**src/rtl/pc_sequencer_pkg.sv**
```systemverilog
// Shared types and constants for the MIPS program-counter sequencer.
package pc_seq_pkg;

  typedef enum logic [1:0] {
    StIdle,
    StFetch,
    StHold
  } pc_state_e;

  localparam logic [31:0] PC_STEP     = 32'd4;
  localparam logic [31:0] RESET_PC    = 32'h0000_0000;
  localparam logic [31:0] TRAP_VECTOR = 32'h0000_0080;

  function automatic logic [31:0] word_align(input logic [31:0] addr);
    return {addr[31:2], 2'b00};
  endfunction

endpackage

```
**src/rtl/pc_sequencer_if.sv**
```systemverilog
// Instruction-memory request/acknowledge bus between the sequencer and imem.
interface pc_sequencer_if;

  logic        imem_req;
  logic [31:0] imem_addr;
  logic        imem_ack;
  logic [31:0] imem_rdata;

  modport master (
    output imem_req,
    output imem_addr,
    input  imem_ack,
    input  imem_rdata
  );

  modport slave (
    input  imem_req,
    input  imem_addr,
    output imem_ack,
    output imem_rdata
  );

endinterface

```
**src/rtl/pc_align_check.sv**
```systemverilog
// Combinational detect of a redirect target that is not word aligned.
module pc_align_check (
  input  logic [1:0] i_low_bits,
  output logic       o_misaligned
);

  assign o_misaligned = |i_low_bits;

endmodule

```
**src/rtl/pc_sequencer.sv**
```systemverilog
// PC register and fetch/hold sequencing for the MIPS core.
// Optional misaligned-redirect trap is built when PC_MISALIGN_TRAP_EN is defined.
module pc_sequencer
  import pc_seq_pkg::*;
(
  input  logic                  clock,
  input  logic                  reset_n,
  pc_sequencer_if.master        imem,
  input  logic [31:0]           jump_result,
  input  logic                  redirect,
  input  logic                  stall,
  input  logic                  retire,
  output logic                  instr_valid,
  output logic [31:0]           instr,
  output logic [31:0]           pc,
  output logic [31:0]           next_pc
`ifdef PC_MISALIGN_TRAP_EN
  ,
  output logic                  misalign_trap,
  output logic [31:0]           trap_epc
`endif
);

  pc_state_e   r_state, w_state_d;
  logic [31:0] r_pc, w_pc_d;
  logic [31:0] r_instr, w_instr_d;
  logic        r_valid, w_valid_d;
  logic        w_accept;
  logic [31:0] w_seq_pc;

`ifdef PC_MISALIGN_TRAP_EN
  logic        r_trap, w_trap_d;
  logic [31:0] r_epc, w_epc_d;
  logic        w_misaligned;

  pc_align_check u_align_check (
    .i_low_bits   (jump_result[1:0]),
    .o_misaligned (w_misaligned)
  );
`else
  // Low target bits are dropped silently in this build.
  logic w_unused_low;
  assign w_unused_low = ^jump_result[1:0];
`endif

  assign w_seq_pc = r_pc + PC_STEP;
  assign w_accept = (r_state == StHold) && retire && !stall;

  always_comb begin
    w_state_d = r_state;
    w_pc_d    = r_pc;
    w_instr_d = r_instr;
    w_valid_d = r_valid;
`ifdef PC_MISALIGN_TRAP_EN
    w_trap_d  = 1'b0;
    w_epc_d   = r_epc;
`endif
    unique case (r_state)
      StIdle: begin
        w_state_d = StFetch;
      end
      StFetch: begin
        if (imem.imem_ack) begin
          w_instr_d = imem.imem_rdata;
          w_valid_d = 1'b1;
          w_state_d = StHold;
        end
      end
      StHold: begin
        if (w_accept) begin
          w_valid_d = 1'b0;
          w_state_d = StFetch;
          w_pc_d    = redirect ? word_align(jump_result) : w_seq_pc;
`ifdef PC_MISALIGN_TRAP_EN
          if (redirect && w_misaligned) begin
            w_pc_d   = TRAP_VECTOR;
            w_epc_d  = jump_result;
            w_trap_d = 1'b1;
          end
`endif
        end
      end
      default: begin
        w_state_d = StIdle;
      end
    endcase
  end

  always_ff @(posedge clock or negedge reset_n) begin
    if (!reset_n) begin
      r_state <= StIdle;
      r_pc    <= RESET_PC;
      r_instr <= 32'h0;
      r_valid <= 1'b0;
    end else begin
      r_state <= w_state_d;
      r_pc    <= w_pc_d;
      r_instr <= w_instr_d;
      r_valid <= w_valid_d;
    end
  end

`ifdef PC_MISALIGN_TRAP_EN
  always_ff @(posedge clock or negedge reset_n) begin
    if (!reset_n) begin
      r_trap <= 1'b0;
      r_epc  <= 32'h0;
    end else begin
      r_trap <= w_trap_d;
      r_epc  <= w_epc_d;
    end
  end

  assign misalign_trap = r_trap;
  assign trap_epc      = r_epc;
`endif

  // Request is a decode of the state register, so reset clears it immediately.
  assign imem.imem_req  = (r_state == StFetch);
  assign imem.imem_addr = r_pc;
  assign instr_valid    = r_valid;
  assign instr          = r_instr;
  assign pc             = r_pc;
  assign next_pc        = w_seq_pc;

endmodule
```
**src/flat_wrapper.sv**
```systemverilog
// flat-port wrapper written by rule: the top's interface ports become plain ports
module pc_sequencer_flat import pc_seq_pkg::*;
  (clock, reset_n, jump_result, redirect, stall, retire, instr_valid, instr, pc, next_pc, imem_imem_req, imem_imem_addr, imem_imem_ack, imem_imem_rdata);
  pc_sequencer_if imem_i ();
  input  logic clock;
  input  logic reset_n;
  input  logic [31:0] jump_result;
  input  logic redirect;
  input  logic stall;
  input  logic retire;
  output logic instr_valid;
  output logic [31:0] instr;
  output logic [31:0] pc;
  output logic [31:0] next_pc;
  output wire logic [$bits(imem_i.imem_req)-1:0] imem_imem_req;
  output wire logic [$bits(imem_i.imem_addr)-1:0] imem_imem_addr;
  input wire logic [$bits(imem_i.imem_ack)-1:0] imem_imem_ack;
  input wire logic [$bits(imem_i.imem_rdata)-1:0] imem_imem_rdata;
  assign imem_imem_req = imem_i.imem_req;
  assign imem_imem_addr = imem_i.imem_addr;
  assign imem_i.imem_ack = imem_imem_ack;
  assign imem_i.imem_rdata = imem_imem_rdata;
  pc_sequencer u_core (.clock(clock), .reset_n(reset_n), .imem(imem_i), .jump_result(jump_result), .redirect(redirect), .stall(stall), .retire(retire), .instr_valid(instr_valid), .instr(instr), .pc(pc), .next_pc(next_pc));
endmodule
```
**config.mk**
```make
export PLATFORM = asap7
export DESIGN_NAME = pc_sequencer_flat
export DESIGN_NICKNAME = d
export VERILOG_FILES = /design/src/rtl/pc_sequencer_pkg.sv /design/src/rtl/pc_sequencer_if.sv /design/src/rtl/pc_align_check.sv /design/src/rtl/pc_sequencer.sv /design/src/flat_wrapper.sv
export SDC_FILE = /design/constraint.sdc
export NUM_CORES = 1
export LEC_CHECK = 0
export BUFFER_PORTS_ARGS = -buffer_cell BUFx3_ASAP7_75t_R
export CORE_ASPECT_RATIO = 0.75
export CORE_MARGIN = 1.2
export CORE_UTILIZATION = 55
export CORNER = TC
export CTS_BUF_LIST = BUFx8_ASAP7_75t_R
export DETAILED_ROUTE_END_ITERATION = 10
export PLACE_DENSITY = 0.89
export SYNTH_ARGS = -nofsm -noshare
export SYNTH_HDL_FRONTEND = slang
export SYNTH_SLANG_ARGS = --single-unit
```
**constraint.sdc**
```tcl
# times in ps, capacitances in fF
create_clock -name clock -period 850 [get_ports clock]
set_input_delay 212.5 -clock clock [delete_from_list [all_inputs] [get_ports clock]]
set_output_delay 212.5 -clock clock [all_outputs]
set_load 1 [all_outputs]
```
* Word level (Yosys, flattened, before mapping)
Cells that the tools add are included.
** Word-level totals
- Register bits :: 67
- Output and inout port bits :: 130
- Logic and storage cells :: 25
** Cells by class
- Reduce and logical (&&, ||, !) cells :: 9
- Add/subtract/negate cells :: 1
- Multiplexer cells :: 7
- Equality and inequality tests :: 4
** Operators with widths (number)
- adder 32 x 3 -> 32 bit, second input constant :: 1
- two-way mux 32 bit :: 1
- case mux 2 bit (3 select lines) :: 1
- AND reduction 2 bit :: 3
- two-way mux 2 bit :: 2
- inequality test 2 x 1 -> 1 bit, second input constant :: 2
- AND reduction 3 bit :: 1
- equality test 2 x 1 -> 1 bit, second input constant :: 1
- equality test 2 bit, second input constant :: 1
- logical AND 1 bit :: 2
- logical NOT 2 bit :: 1
- two-way mux 1 bit :: 2
- case mux 1 bit (2 select lines) :: 1
- nonzero test 2 bit :: 1
- logical NOT 1 bit :: 1

* Longest topological paths before layout
Gate-level depths: netlist of run 1.
- Depth after elaboration :: 5
- Gate-level depth with buffers :: 7
- Gate-level depth less buffers :: 5

* Worst setup path after synthesis of run 1
OpenSTA, ideal clock, no wires.
- Path kind :: reg-to-output
- From :: reg u_core.r_pc[2], in the netlist u_core.imem.imem_addr[2]
- To :: out next_pc[23]
- Buffers on the path :: 2
- Setup slack :: 330.8 ps
- Stages on the path, launching flop included :: 8
- Data arrival time :: 306.7 ps
- Cell sequence :: DFFASRHQNx1 OR4x1 BUFx6f OR3x2 BUFx6f OR4x2 OAI21x1 OA21x2
** On the way
- Cells in the longest elaborated chain, start to end :: 1
** RTL lines
- start, declared :: RTL line pc_sequencer.sv:25 : logic [31:0] r_pc, w_pc_d;
- start signal, assigned :: RTL line pc_sequencer.sv:97 : r_pc <= w_pc_d;
- adder 32 x 3 -> 32 bit :: RTL line pc_sequencer.sv:46 : assign w_seq_pc = r_pc + PC_STEP;
- end, declared :: RTL line flat_wrapper.sv:14 : output logic [31:0] next_pc;
Every way passes these cells.

* Worst setup path in the final report of run 1
Ends and elaborated chain as after synthesis.

==> flow_summary.yaml, run 1 <==
floorplanning:
  core-area_sq_um: 108
  die_h_um: 11.5
  initial_core_util_pct: 56.4
  num_io_pins: 200
  die-area_sq_um: 167
  die_x_um: 14.5
  std_cell_rows: 33
routing:
  first_pass_iters: 4
  dr.first_iter.drc_count: 114
  avgRoutedWirePerCell_um: 2.08
  wl_mm: 1.56
  num_vias: 5216
  drtAntennaViolNets: 0
  drc: 0
  viasPerCell: 6.95
synth:
  ys_seq_elements: 65
  yosysTopAreaCell: "DFFASRHQNx1"
  netlist_top_cells_area: "DFFASRHQNx1 41%, AO21x1 6.8%, BUFx2 6.4%"
  synth_top_area_share_pct: 40.5
  synth_area_sq_um: 60.8
  syn-mean-instance-area_sq_um: 0.130
  yosys_warnings: 1
  synthCells: 468
  ys_types: 36
  yosysSeqAreaShare_pct: 40.5
cts:
  cts_buffers: 9
  clk_latency_ps: 54
  cts_root_buf: "BUFx8"
  clk_pin_slew_ps: 16
  cts_buffer_depth: 2
  cts_setup_buffers: 0
  cts_tree: "done"
  cts.sinks: 65
  ctsResizeCount: 0
  htreeDepth: 3
  hold_buffers: 0
timing:
  finalClockSkew_ps: 3.27
  maxSlewHeadroom_pct: 23.8
  period_share_pct: 74.5
  timing.fmax_ghz: 1.58
  hold_viol: 0
  rsz0062_at_grt: "false"
  finalSetupTns_ps: 0
  setup_viol: 0
  drv_slew: 0
  layout_min_cycle_time_ps: 633
  tightest_slew_ps: 244
power:
  fin_total_pwr_uw: 607
  power.density_nw_per_um2: 7570
  leakage_nw: 61.0
  ir_worst_vdd_mv: 1.93
critical_path:
  r2r_end: "u_core.imem.imem_addr[20]"
  crit_path_end_kind: "output port"
  cp_max_fo: 13
  startpoint_type: "flop"
  timing.reg2reg.setup_slack_ps: 460
  reg2reg_depth: 5
  crit_start: "u_core.imem.imem_addr[2]"
  cp-endpoint: "next_pc[23]"
  required_ps: 638
  setup.worst_path.class: "flop to output port"
  timing.rr.start: "u_core.r_state[1]"
  worstPathArrival_ps: 421
global_routing:
  grt_first_pass_wirelength_mm: 2.43
  grt_start_max_net_pins: 66
  grt_pass1_vias: 4880
  grt_overflow: 0
  grt_use_total_pct: 11.2
place:
  dp_hpwl_mm: 1.21
  gp_routability_congestion: 0.550
  portBuffers: 191
final_layout:
  syn_to_final_growth_pct: 31.9
  diodes: 0
  finalCoreUtilization_pct: 74.4
  num-fill-cells: 554
  final_common_cell: "BUFx3"
  mostFrequentLayoutCells: "194 x BUFx3, 72 x INVx1, 65 x DFFASRHQNx1, 65 x TIEHIx1, 47 x AO21x1"
  final_layout_size_suffix_gt1_share_pct: 42.0
  multi_input_area_sq_um: 27.9
  nets: 749
  ff_latch_area_sq_um: 24.6
status:
  outcome: "complete, no violations"
job:
  maxCapViolCount: 0
hold_path:
  worstHoldPathType: "flop to flop"
==> metal layers <==
metal	global-route usage [%]	part of all wire, %	routed length (um)	up-vias
M1	-	-	-	1855
M2	24.3	33	517	2734
M3	21.0	46	710	490
M4	4.67	13	202	137
M5	5.77	8.3	129	0
M6	0	0	0	0
M7	0	0	0	-
==> through the flow <==
step	setup slack [ps]	area [sq um]	hold slack, ps	instances
after global placement	284	77.7	62.2	734
after detailed placement	280	77.7	63.3	734
after CTS	221	80.2	63.0	750
final	217	80.2	63.4	750
after global routing	206	80.2	64.6	750
after floorplan	331	63.8	59.6	537
==> area by class of cell <==
cell class / count / share of cell area, %
Inverter: 72 / 3.93
Tap cell: 66 / 2.40
Tie cell: 71 / 3.87
Sequential cell: 65 / 30.7
Multi-Input combinational cell: 266 / 34.9
Timing Repair Buffer: 194 / 21.2
Clock inverter: 7 / 1.07
Clock buffer: 9 / 1.96
==> flip-flops by register name, summed over array words and instances, names as in the netlist <==
register and cells:
u_core.instr_valid 1, u_core.instr 32, u_core.imem.imem_addr 30, u_core.r_state 2
==> cells by family (layout without fill, tap and decap cells) <==
kind of cell,count (synthesis),after routing,share of synthesized area (%)
AND/OR/NAND/NOR,133,133,20.3
AO/OA/AOI/OAI,111,111,19.8
other,2,71,0.144
buffers and inverters,135,282,13.3
XOR/XNOR,22,22,5.80
flip-flops,65,65,40.5
==> critical path, stage by stage (launching register included) <==
cell and delay, ps:
DFFASRHQNx1 81, OR4x1 76, OR3x2 75, OR4x2 66
OAI21x1 20, OA21x2 25, BUFx3 17
==> cells in the mapped netlist <==
cell type and count:
INVx1 72, DFFASRHQNx1 65, BUFx2 53, AO21x1 47, NOR2x1 38, OR3x1 21, XNOR2x2 21, AND2x2 16
OR2x2 14, AOI21x1 11, NAND2x1 11, AND3x1 10, OA21x2 10, OA211x2 9, OR4x1 9, AO32x1 8
AOI22x1 7, OAI22x1 7, NOR3x1 5, BUFx3 4, OAI21x1 4, OR5x1 4, BUFx4f 3, OR4x2 3
AO221x1 2, AO22x1 2, AOI211x1 2, BUFx6f 2, AND4x1 1, AO21x2 1, AO22x2 1, BUFx4 1
OR3x2 1, TIEHIx1 1, TIELOx1 1, XOR2x2 1
==> worst min-delay path by stage <==
stage | startpoint | endpoint | slack, ps | cells after the start
3_5_place_dp | u_core.imem.imem_addr[31] | u_core.imem.imem_addr[31] | 63 | 1
4_1_cts | u_core.imem.imem_addr[31] | u_core.imem.imem_addr[31] | 63 | 1
2_1_floorplan | u_core.imem.imem_addr[9] | u_core.imem.imem_addr[9] | 60 | 1
5_1_grt | u_core.imem.imem_addr[31] | u_core.imem.imem_addr[31] | 65 | 1
6_report | u_core.imem.imem_addr[31] | u_core.imem.imem_addr[31] | 63 | 1
3_3_place_gp | u_core.imem.imem_addr[31] | u_core.imem.imem_addr[31] | 62 | 1
==> report_power, final <==
group,internal (mW),leakage [nW],switching (mW),total [mW]
logic,0.189,46.8,0.137,0.326
clock network,0.0404,2.93,0.0395,0.0798
registers,0.151,11.3,0.0494,0.201
total,0.381,61.0,0.226,0.607
Note: power is estimated with default switching activity, not from simulation.
==> run 2: changes to the inputs <==
--- a/config.mk
+++ b/config.mk
@@ -5,14 +5,15 @@
 export SDC_FILE = /design/constraint.sdc
 export NUM_CORES = 1
 export LEC_CHECK = 0
+export ABC_AREA = 1
 export BUFFER_PORTS_ARGS = -buffer_cell BUFx3_ASAP7_75t_R
 export CORE_ASPECT_RATIO = 0.75
 export CORE_MARGIN = 1.2
-export CORE_UTILIZATION = 55
+export CORE_UTILIZATION = 52
 export CORNER = TC
 export CTS_BUF_LIST = BUFx8_ASAP7_75t_R
 export DETAILED_ROUTE_END_ITERATION = 10
-export PLACE_DENSITY = 0.89
+export PLACE_DENSITY = 0.84
 export SYNTH_ARGS = -nofsm -noshare
 export SYNTH_HDL_FRONTEND = slang
 export SYNTH_SLANG_ARGS = --single-unit
==> constraint.sdc (replaced) <==
# times in ps, capacitances in fF
create_clock -name clock -period 630 [get_ports clock]
set_input_delay 157.5 -clock clock [delete_from_list [all_inputs] [get_ports clock]]
set_output_delay 157.5 -clock clock [all_outputs]
set_load 1 [all_outputs]
==> flow_summary.yaml, run 2 <==
final_layout:
  mostFrequentLayoutCells: "192 x BUFx3, 74 x INVx1, 71 x NOR2x1"
  diodes: 0
  largest_register_ffs: 32
  num-fill-cells: 680
  syn_to_final_growth_pct: 29.4
  nets: 810
  ff_latch_area_sq_um: 24.6
  final_layout_size_suffix_gt1_share_pct: 38.0
  final_common_cell: "BUFx3"
  multi_input_area_sq_um: 32.8
status:
  outcome: "complete, no violations"
timing:
  layout_min_cycle_time_ps: 482
  worst_slack_ps: 148
  drv_slew: 0
  finalSetupTns_ps: 0
  hold_viol: 0
  finalClockSkew_ps: 3.08
  maxSlewHeadroom_pct: 27.3
  whs_ps: 69.4
  period_share_pct: 76.4
  timing.fmax_ghz: 2.08
  tightest_slew_ps: 232
  rsz0062_at_grt: "false"
  setup_viol: 0
place:
  gp_routability_congestion: 0.559
  dp_hpwl_mm: 1.28
  post-place-ws_ps: 128
  portBuffers: 191
synth:
  ys_seq_elements: 65
  synth_comb_area_leader: "simple AND/OR/NAND/NOR gates"
  synthArstFlopShare_pct: 100
  yosysSeqAreaShare_pct: 37.5
  netlist_top_cells_area: "DFFASRHQNx1 38%, NOR2x1 9.5%, AO21x1 8.1%"
  synthTopCellsByCount: "73 x INVx1, 71 x NOR2x1, 65 x DFFASRHQNx1"
  yosys_warnings: 1
  synthMostInstantiatedCell: "INVx1"
  synth_fa_ha_area_share_pct: 0
  ys_types: 30
  synth_area_sq_um: 65.7
  synth_top_area_share_pct: 37.5
  yosysTopAreaCell: "DFFASRHQNx1"
  synthCells: 529
  yosys.area_share.simple_pct: 26.5
  synth-compound-area-share_pct: 20.7
  synth_xor_area_share_pct: 2.69
  ys.flop_type: "DFFASRHQNx1"
  syn-mean-instance-area_sq_um: 0.124
floorplanning:
  core-area_sq_um: 122
  initial_core_util_pct: 53.8
  die_x_um: 15.4
  std_cell_rows: 35
  die_h_um: 12.1
  die-area_sq_um: 187
  num_io_pins: 200
global_routing:
  grt_overflow: 0
  grt_use_total_pct: 10.4
  grt_first_pass_wirelength_mm: 2.49
  grt_start_max_net_pins: 66
  grt_pass1_vias: 5043
routing:
  wl_mm: 1.59
  wl_m4_um: 227
  drc: 0
  viasPerCell: 6.27
  drtAntennaViolNets: 0
  dr.first_iter.drc_count: 65
  num_vias: 5109
  m3_length_um: 692
  wl_m2_um: 553
  avgRoutedWirePerCell_um: 1.95
  first_pass_iters: 3
critical_path:
  crit_path_end_kind: "output port"
  reg2reg_depth: 6
  required_ps: 473
  startpoint_type: "flop"
  cp_max_fo: 7
  setup.worst_path.class: "flop to output port"
  worstPathArrival_ps: 324
cts:
  cts_root_buf: "BUFx8"
  cts.sinks: 65
  cts_tree: "done"
  cts_buffer_depth: 2
  hold_buffers: 0
  clk_latency_ps: 53
  cts_setup_buffers: 0
  cts_buffers: 9
  clk_pin_slew_ps: 16
  htreeDepth: 3
  ctsResizeCount: 0
job:
  maxCapViolCount: 0
hold_path:
  worstHoldPathType: "flop to flop"
  hold_depth: 1
power:
  power.density_nw_per_um2: 10600
  ir_worst_vdd_mv: 2.47
  leakage_nw: 62.2
## run 2: cell count changes after synthesis, sizes merged, moves of 7 or more
cell / delta
OR4: -12
OA211: -8
AO21: +14
NOR2: +38
XNOR2: -21
NAND2: +50
AND3: -7
AO32: -8
OAI21: +24
AND2: +8
OR3: -21
XOR2: +10
## run 2: layout make-up
cell class                 count  share of cell area, %
sequential                    65                   29.0
tie                           71                   3.65
clock buffer                   9                   1.85
tap                           70                   2.40
clock inverter                 7                  0.669
timing repair buffer         193                   19.9
multi-input combinational    324                   38.5
inverter                      76                   3.96
## run 2: logic make-up after synthesis
family,Yosys count
AOI/OAI and AO/OA,131
other,2
and+or+nand+nor,182
DFF,65
xor gates and xnor gates,11
buffers and inverters,138
## run 2: worst paths after layout
check / from / to / slack, ps
max: u_core.imem.imem_addr[2] / next_pc[19] / 148
min: u_core.r_state[0] / u_core.r_state[0] / 69
max reg2reg: u_core.r_state[0] / u_core.imem.imem_addr[2] / 227
min reg2reg: u_core.r_state[0] / u_core.r_state[0] / 69
max in group asynchronous: reset_n / u_core.imem.imem_addr[20] / 435
min in group asynchronous: reset_n / u_core.instr[25] / 125
## run 2: routing by layer
metal	vias up	track usage, %	part of all wire, %
M4	117	5.43	14
M1	1957	-	-
M2	2637	22.5	35
M3	398	19.3	44
M5	0	4.43	7.2
M7	-	0	0
M6	0	0	0
## run 2: where the power goes
part / internal [mW] / switching (mW) / total, mW
sequential: 0.210 / 0.0709 / 0.281
clock: 0.0535 / 0.0509 / 0.104
combinational: 0.280 / 0.232 / 0.512
## run 2: per-stage QoR
stage	power (mW)	cells	instance area [sq um]	util (%)
floorplan	0.612	598	68.7	-
global placement	0.790	799	82.9	67.9
detailed placement	0.798	799	82.9	67.9
CTS	0.903	815	85.0	69.7
global route	0.934	815	85.0	69.7
finish	0.897	815	85.0	69.7
## run 2: critical path, stage by stage, from the launching register on
cell and delay [ps]:
DFFASRHQNx1 77, NOR2x2 35, NAND2x2 29, NOR2x2 26, NAND2x2 32, INVx2 12
NAND2x1 16, AND2x2 24, BUFx3 17
==> run 3: changes to the inputs <==
==> constraint.sdc (replaced) <==
# times in ps, capacitances in fF
create_clock -name clock -period 460 [get_ports clock]
set_input_delay 115 -clock clock [delete_from_list [all_inputs] [get_ports clock]]
set_output_delay 115 -clock clock [all_outputs]
set_load 1 [all_outputs]
==> flow_summary.yaml, run 3 (same netlist as run 2, synthesis figures left out) <==
final_layout:
  final_layout_size_suffix_gt1_share_pct: 38.2
  num-fill-cells: 683
  finalInstanceArea_sq_um: 85.2
  diodes: 0
  syn_to_final_growth_pct: 29.8
  nets: 812
  final_common_cell: "BUFx3"
  mostFrequentLayoutCells: "193 x BUFx3, 74 x INVx1, 71 x NOR2x1"
  largest_register_ffs: 32
timing:
  drv_slew: 0
  hold_viol: 0
  layout_min_cycle_time_ps: 436
  setup_viol: 0
  finalSetupTns_ps: 0
  tightest_slew_ps: 203
  rsz0062_at_grt: "false"
  period_share_pct: 94.8
  worst_slack_ps: 23.7
  timing.fmax_ghz: 2.29
  finalClockSkew_ps: 2.74
  maxSlewHeadroom_pct: 36.5
  whs_ps: 68.6
global_routing:
  grt_overflow: 0
  grt_pass1_vias: 5034
  grt_start_max_net_pins: 67
  grt_use_total_pct: 10.5
  grt_first_pass_wirelength_mm: 2.49
cts:
  cts_setup_buffers: 0
  ctsResizeCount: 0
  clk_pin_slew_ps: 15
  cts_buffers: 9
  hold_buffers: 0
  clk_latency_ps: 53
  cts_tree: "done"
  cts.sinks: 65
  htreeDepth: 3
  cts_root_buf: "BUFx8"
  cts_buffer_depth: 2
routing:
  avgRoutedWirePerCell_um: 1.95
  m3_length_um: 686
  drc: 0
  dr.first_iter.drc_count: 61
  wl_m4_um: 232
  wl_m2_um: 558
  first_pass_iters: 4
  num_vias: 5147
  viasPerCell: 6.30
  drtAntennaViolNets: 0
  wl_mm: 1.59
critical_path:
  required_ps: 345
  cp_max_fo: 7
  cpPeakStageDelay_ps: 77
  worstPathArrival_ps: 321
  startpoint_type: "flop"
  setup.worst_path.class: "flop to output port"
  path_cells: "NOR2x2 -> NAND2x2 -> NOR2x2 -> NAND2x2 -> OR2x2 -> AND2x2 -> BUFx3"
  crit_path_end_kind: "output port"
  timing.reg2reg.setup_slack_ps: 168
  cp_slowest_cell: "DFFASRHQNx1"
floorplanning:
  initial_core_util_pct: 53.8
  die_h_um: 12.1
  std_cell_rows: 35
  core-area_sq_um: 122
  num_io_pins: 200
  die_x_um: 15.4
  die-area_sq_um: 187
place:
  dp_hpwl_mm: 1.28
  post-place-ws_ps: 82.7
  portBuffers: 191
  gp_routability_congestion: 0.564
  place_area_sq_um: 83.1
status:
  outcome: "complete, no violations"
power:
  leakage_nw: 62.6
  fin_total_pwr_mw: 1.23
  ir_worst_vdd_mv: 3.80
  power.density_nw_per_um2: 14400
hold_path:
  worstHoldPathType: "flop to flop"
job:
  maxCapViolCount: 0
==> run 3: changes by cell type in the layout (fill, tap and decap cells not counted) <==
cell,delta
INVx2,+2
BUFx8,+1
INVx3,-1
BUFx6f,+1
INVx5,-2
BUFx3,+1
==> run 3: path summary, 6_finish.rpt <==
path,start,end,cells after the start
setup / recovery,u_core.imem.imem_addr[2],next_pc[25],7
hold / removal,u_core.r_state[0],u_core.r_state[0],1
setup reg to reg,u_core.r_state[0],u_core.imem.imem_addr[2],6
hold reg to reg,u_core.r_state[0],u_core.r_state[0],1
max in group asynchronous,reset_n,u_core.imem.imem_addr[16],1
min in group asynchronous,reset_n,u_core.instr[13],1
==> run 3: stage by stage <==
| step | cells | utilization, % |
|---|---|---|
| 4_1_cts | 817 | 69.9 |
| 2_1_floorplan | 598 | - |
| 5_1_grt | 817 | 69.9 |
| 3_3_place_gp | 801 | 68.1 |
| 6_report | 817 | 69.9 |
| 3_5_place_dp | 801 | 68.1 |
==> run 3: per-layer routing <==
layer	vias up	part of all wire [%]	track usage [%]
M2	2670	35	23.1
M1	1961	-	-
M3	392	43	19.1
M7	-	0	0
M5	0	7.2	4.27
M6	0	0	0
M4	124	15	5.43
==> run 3: power by group <==
group | internal [mW] | switching, mW | total, mW
sequential | 0.287 | 0.0979 | 0.385
combinational | 0.384 | 0.317 | 0.701
clock | 0.0778 | 0.0649 | 0.143
total | 0.749 | 0.480 | 1.23
==> run 3: cell type report <==
class | count | area [sq um] | share of cell area, %
Tap cell | 70 | 2.04 | 2.39
Clock buffer | 10 | 1.75 | 2.05
Inverter | 76 | 3.37 | 3.95
Tie cell | 71 | 3.11 | 3.64
Clock inverter | 6 | 0.408 | 0.479
Sequential cell | 65 | 24.6 | 28.9
Timing Repair Buffer | 195 | 17.2 | 20.1
Multi-Input combinational cell | 324 | 32.8 | 38.4
==> run 3: critical path: cells and delay by family (launching register included) <==
kind / cells / cell delay (ps)
flip-flops: 1 / 77
AND/OR/NAND/NOR: 6 / 172
buffers and inverters: 1 / 16
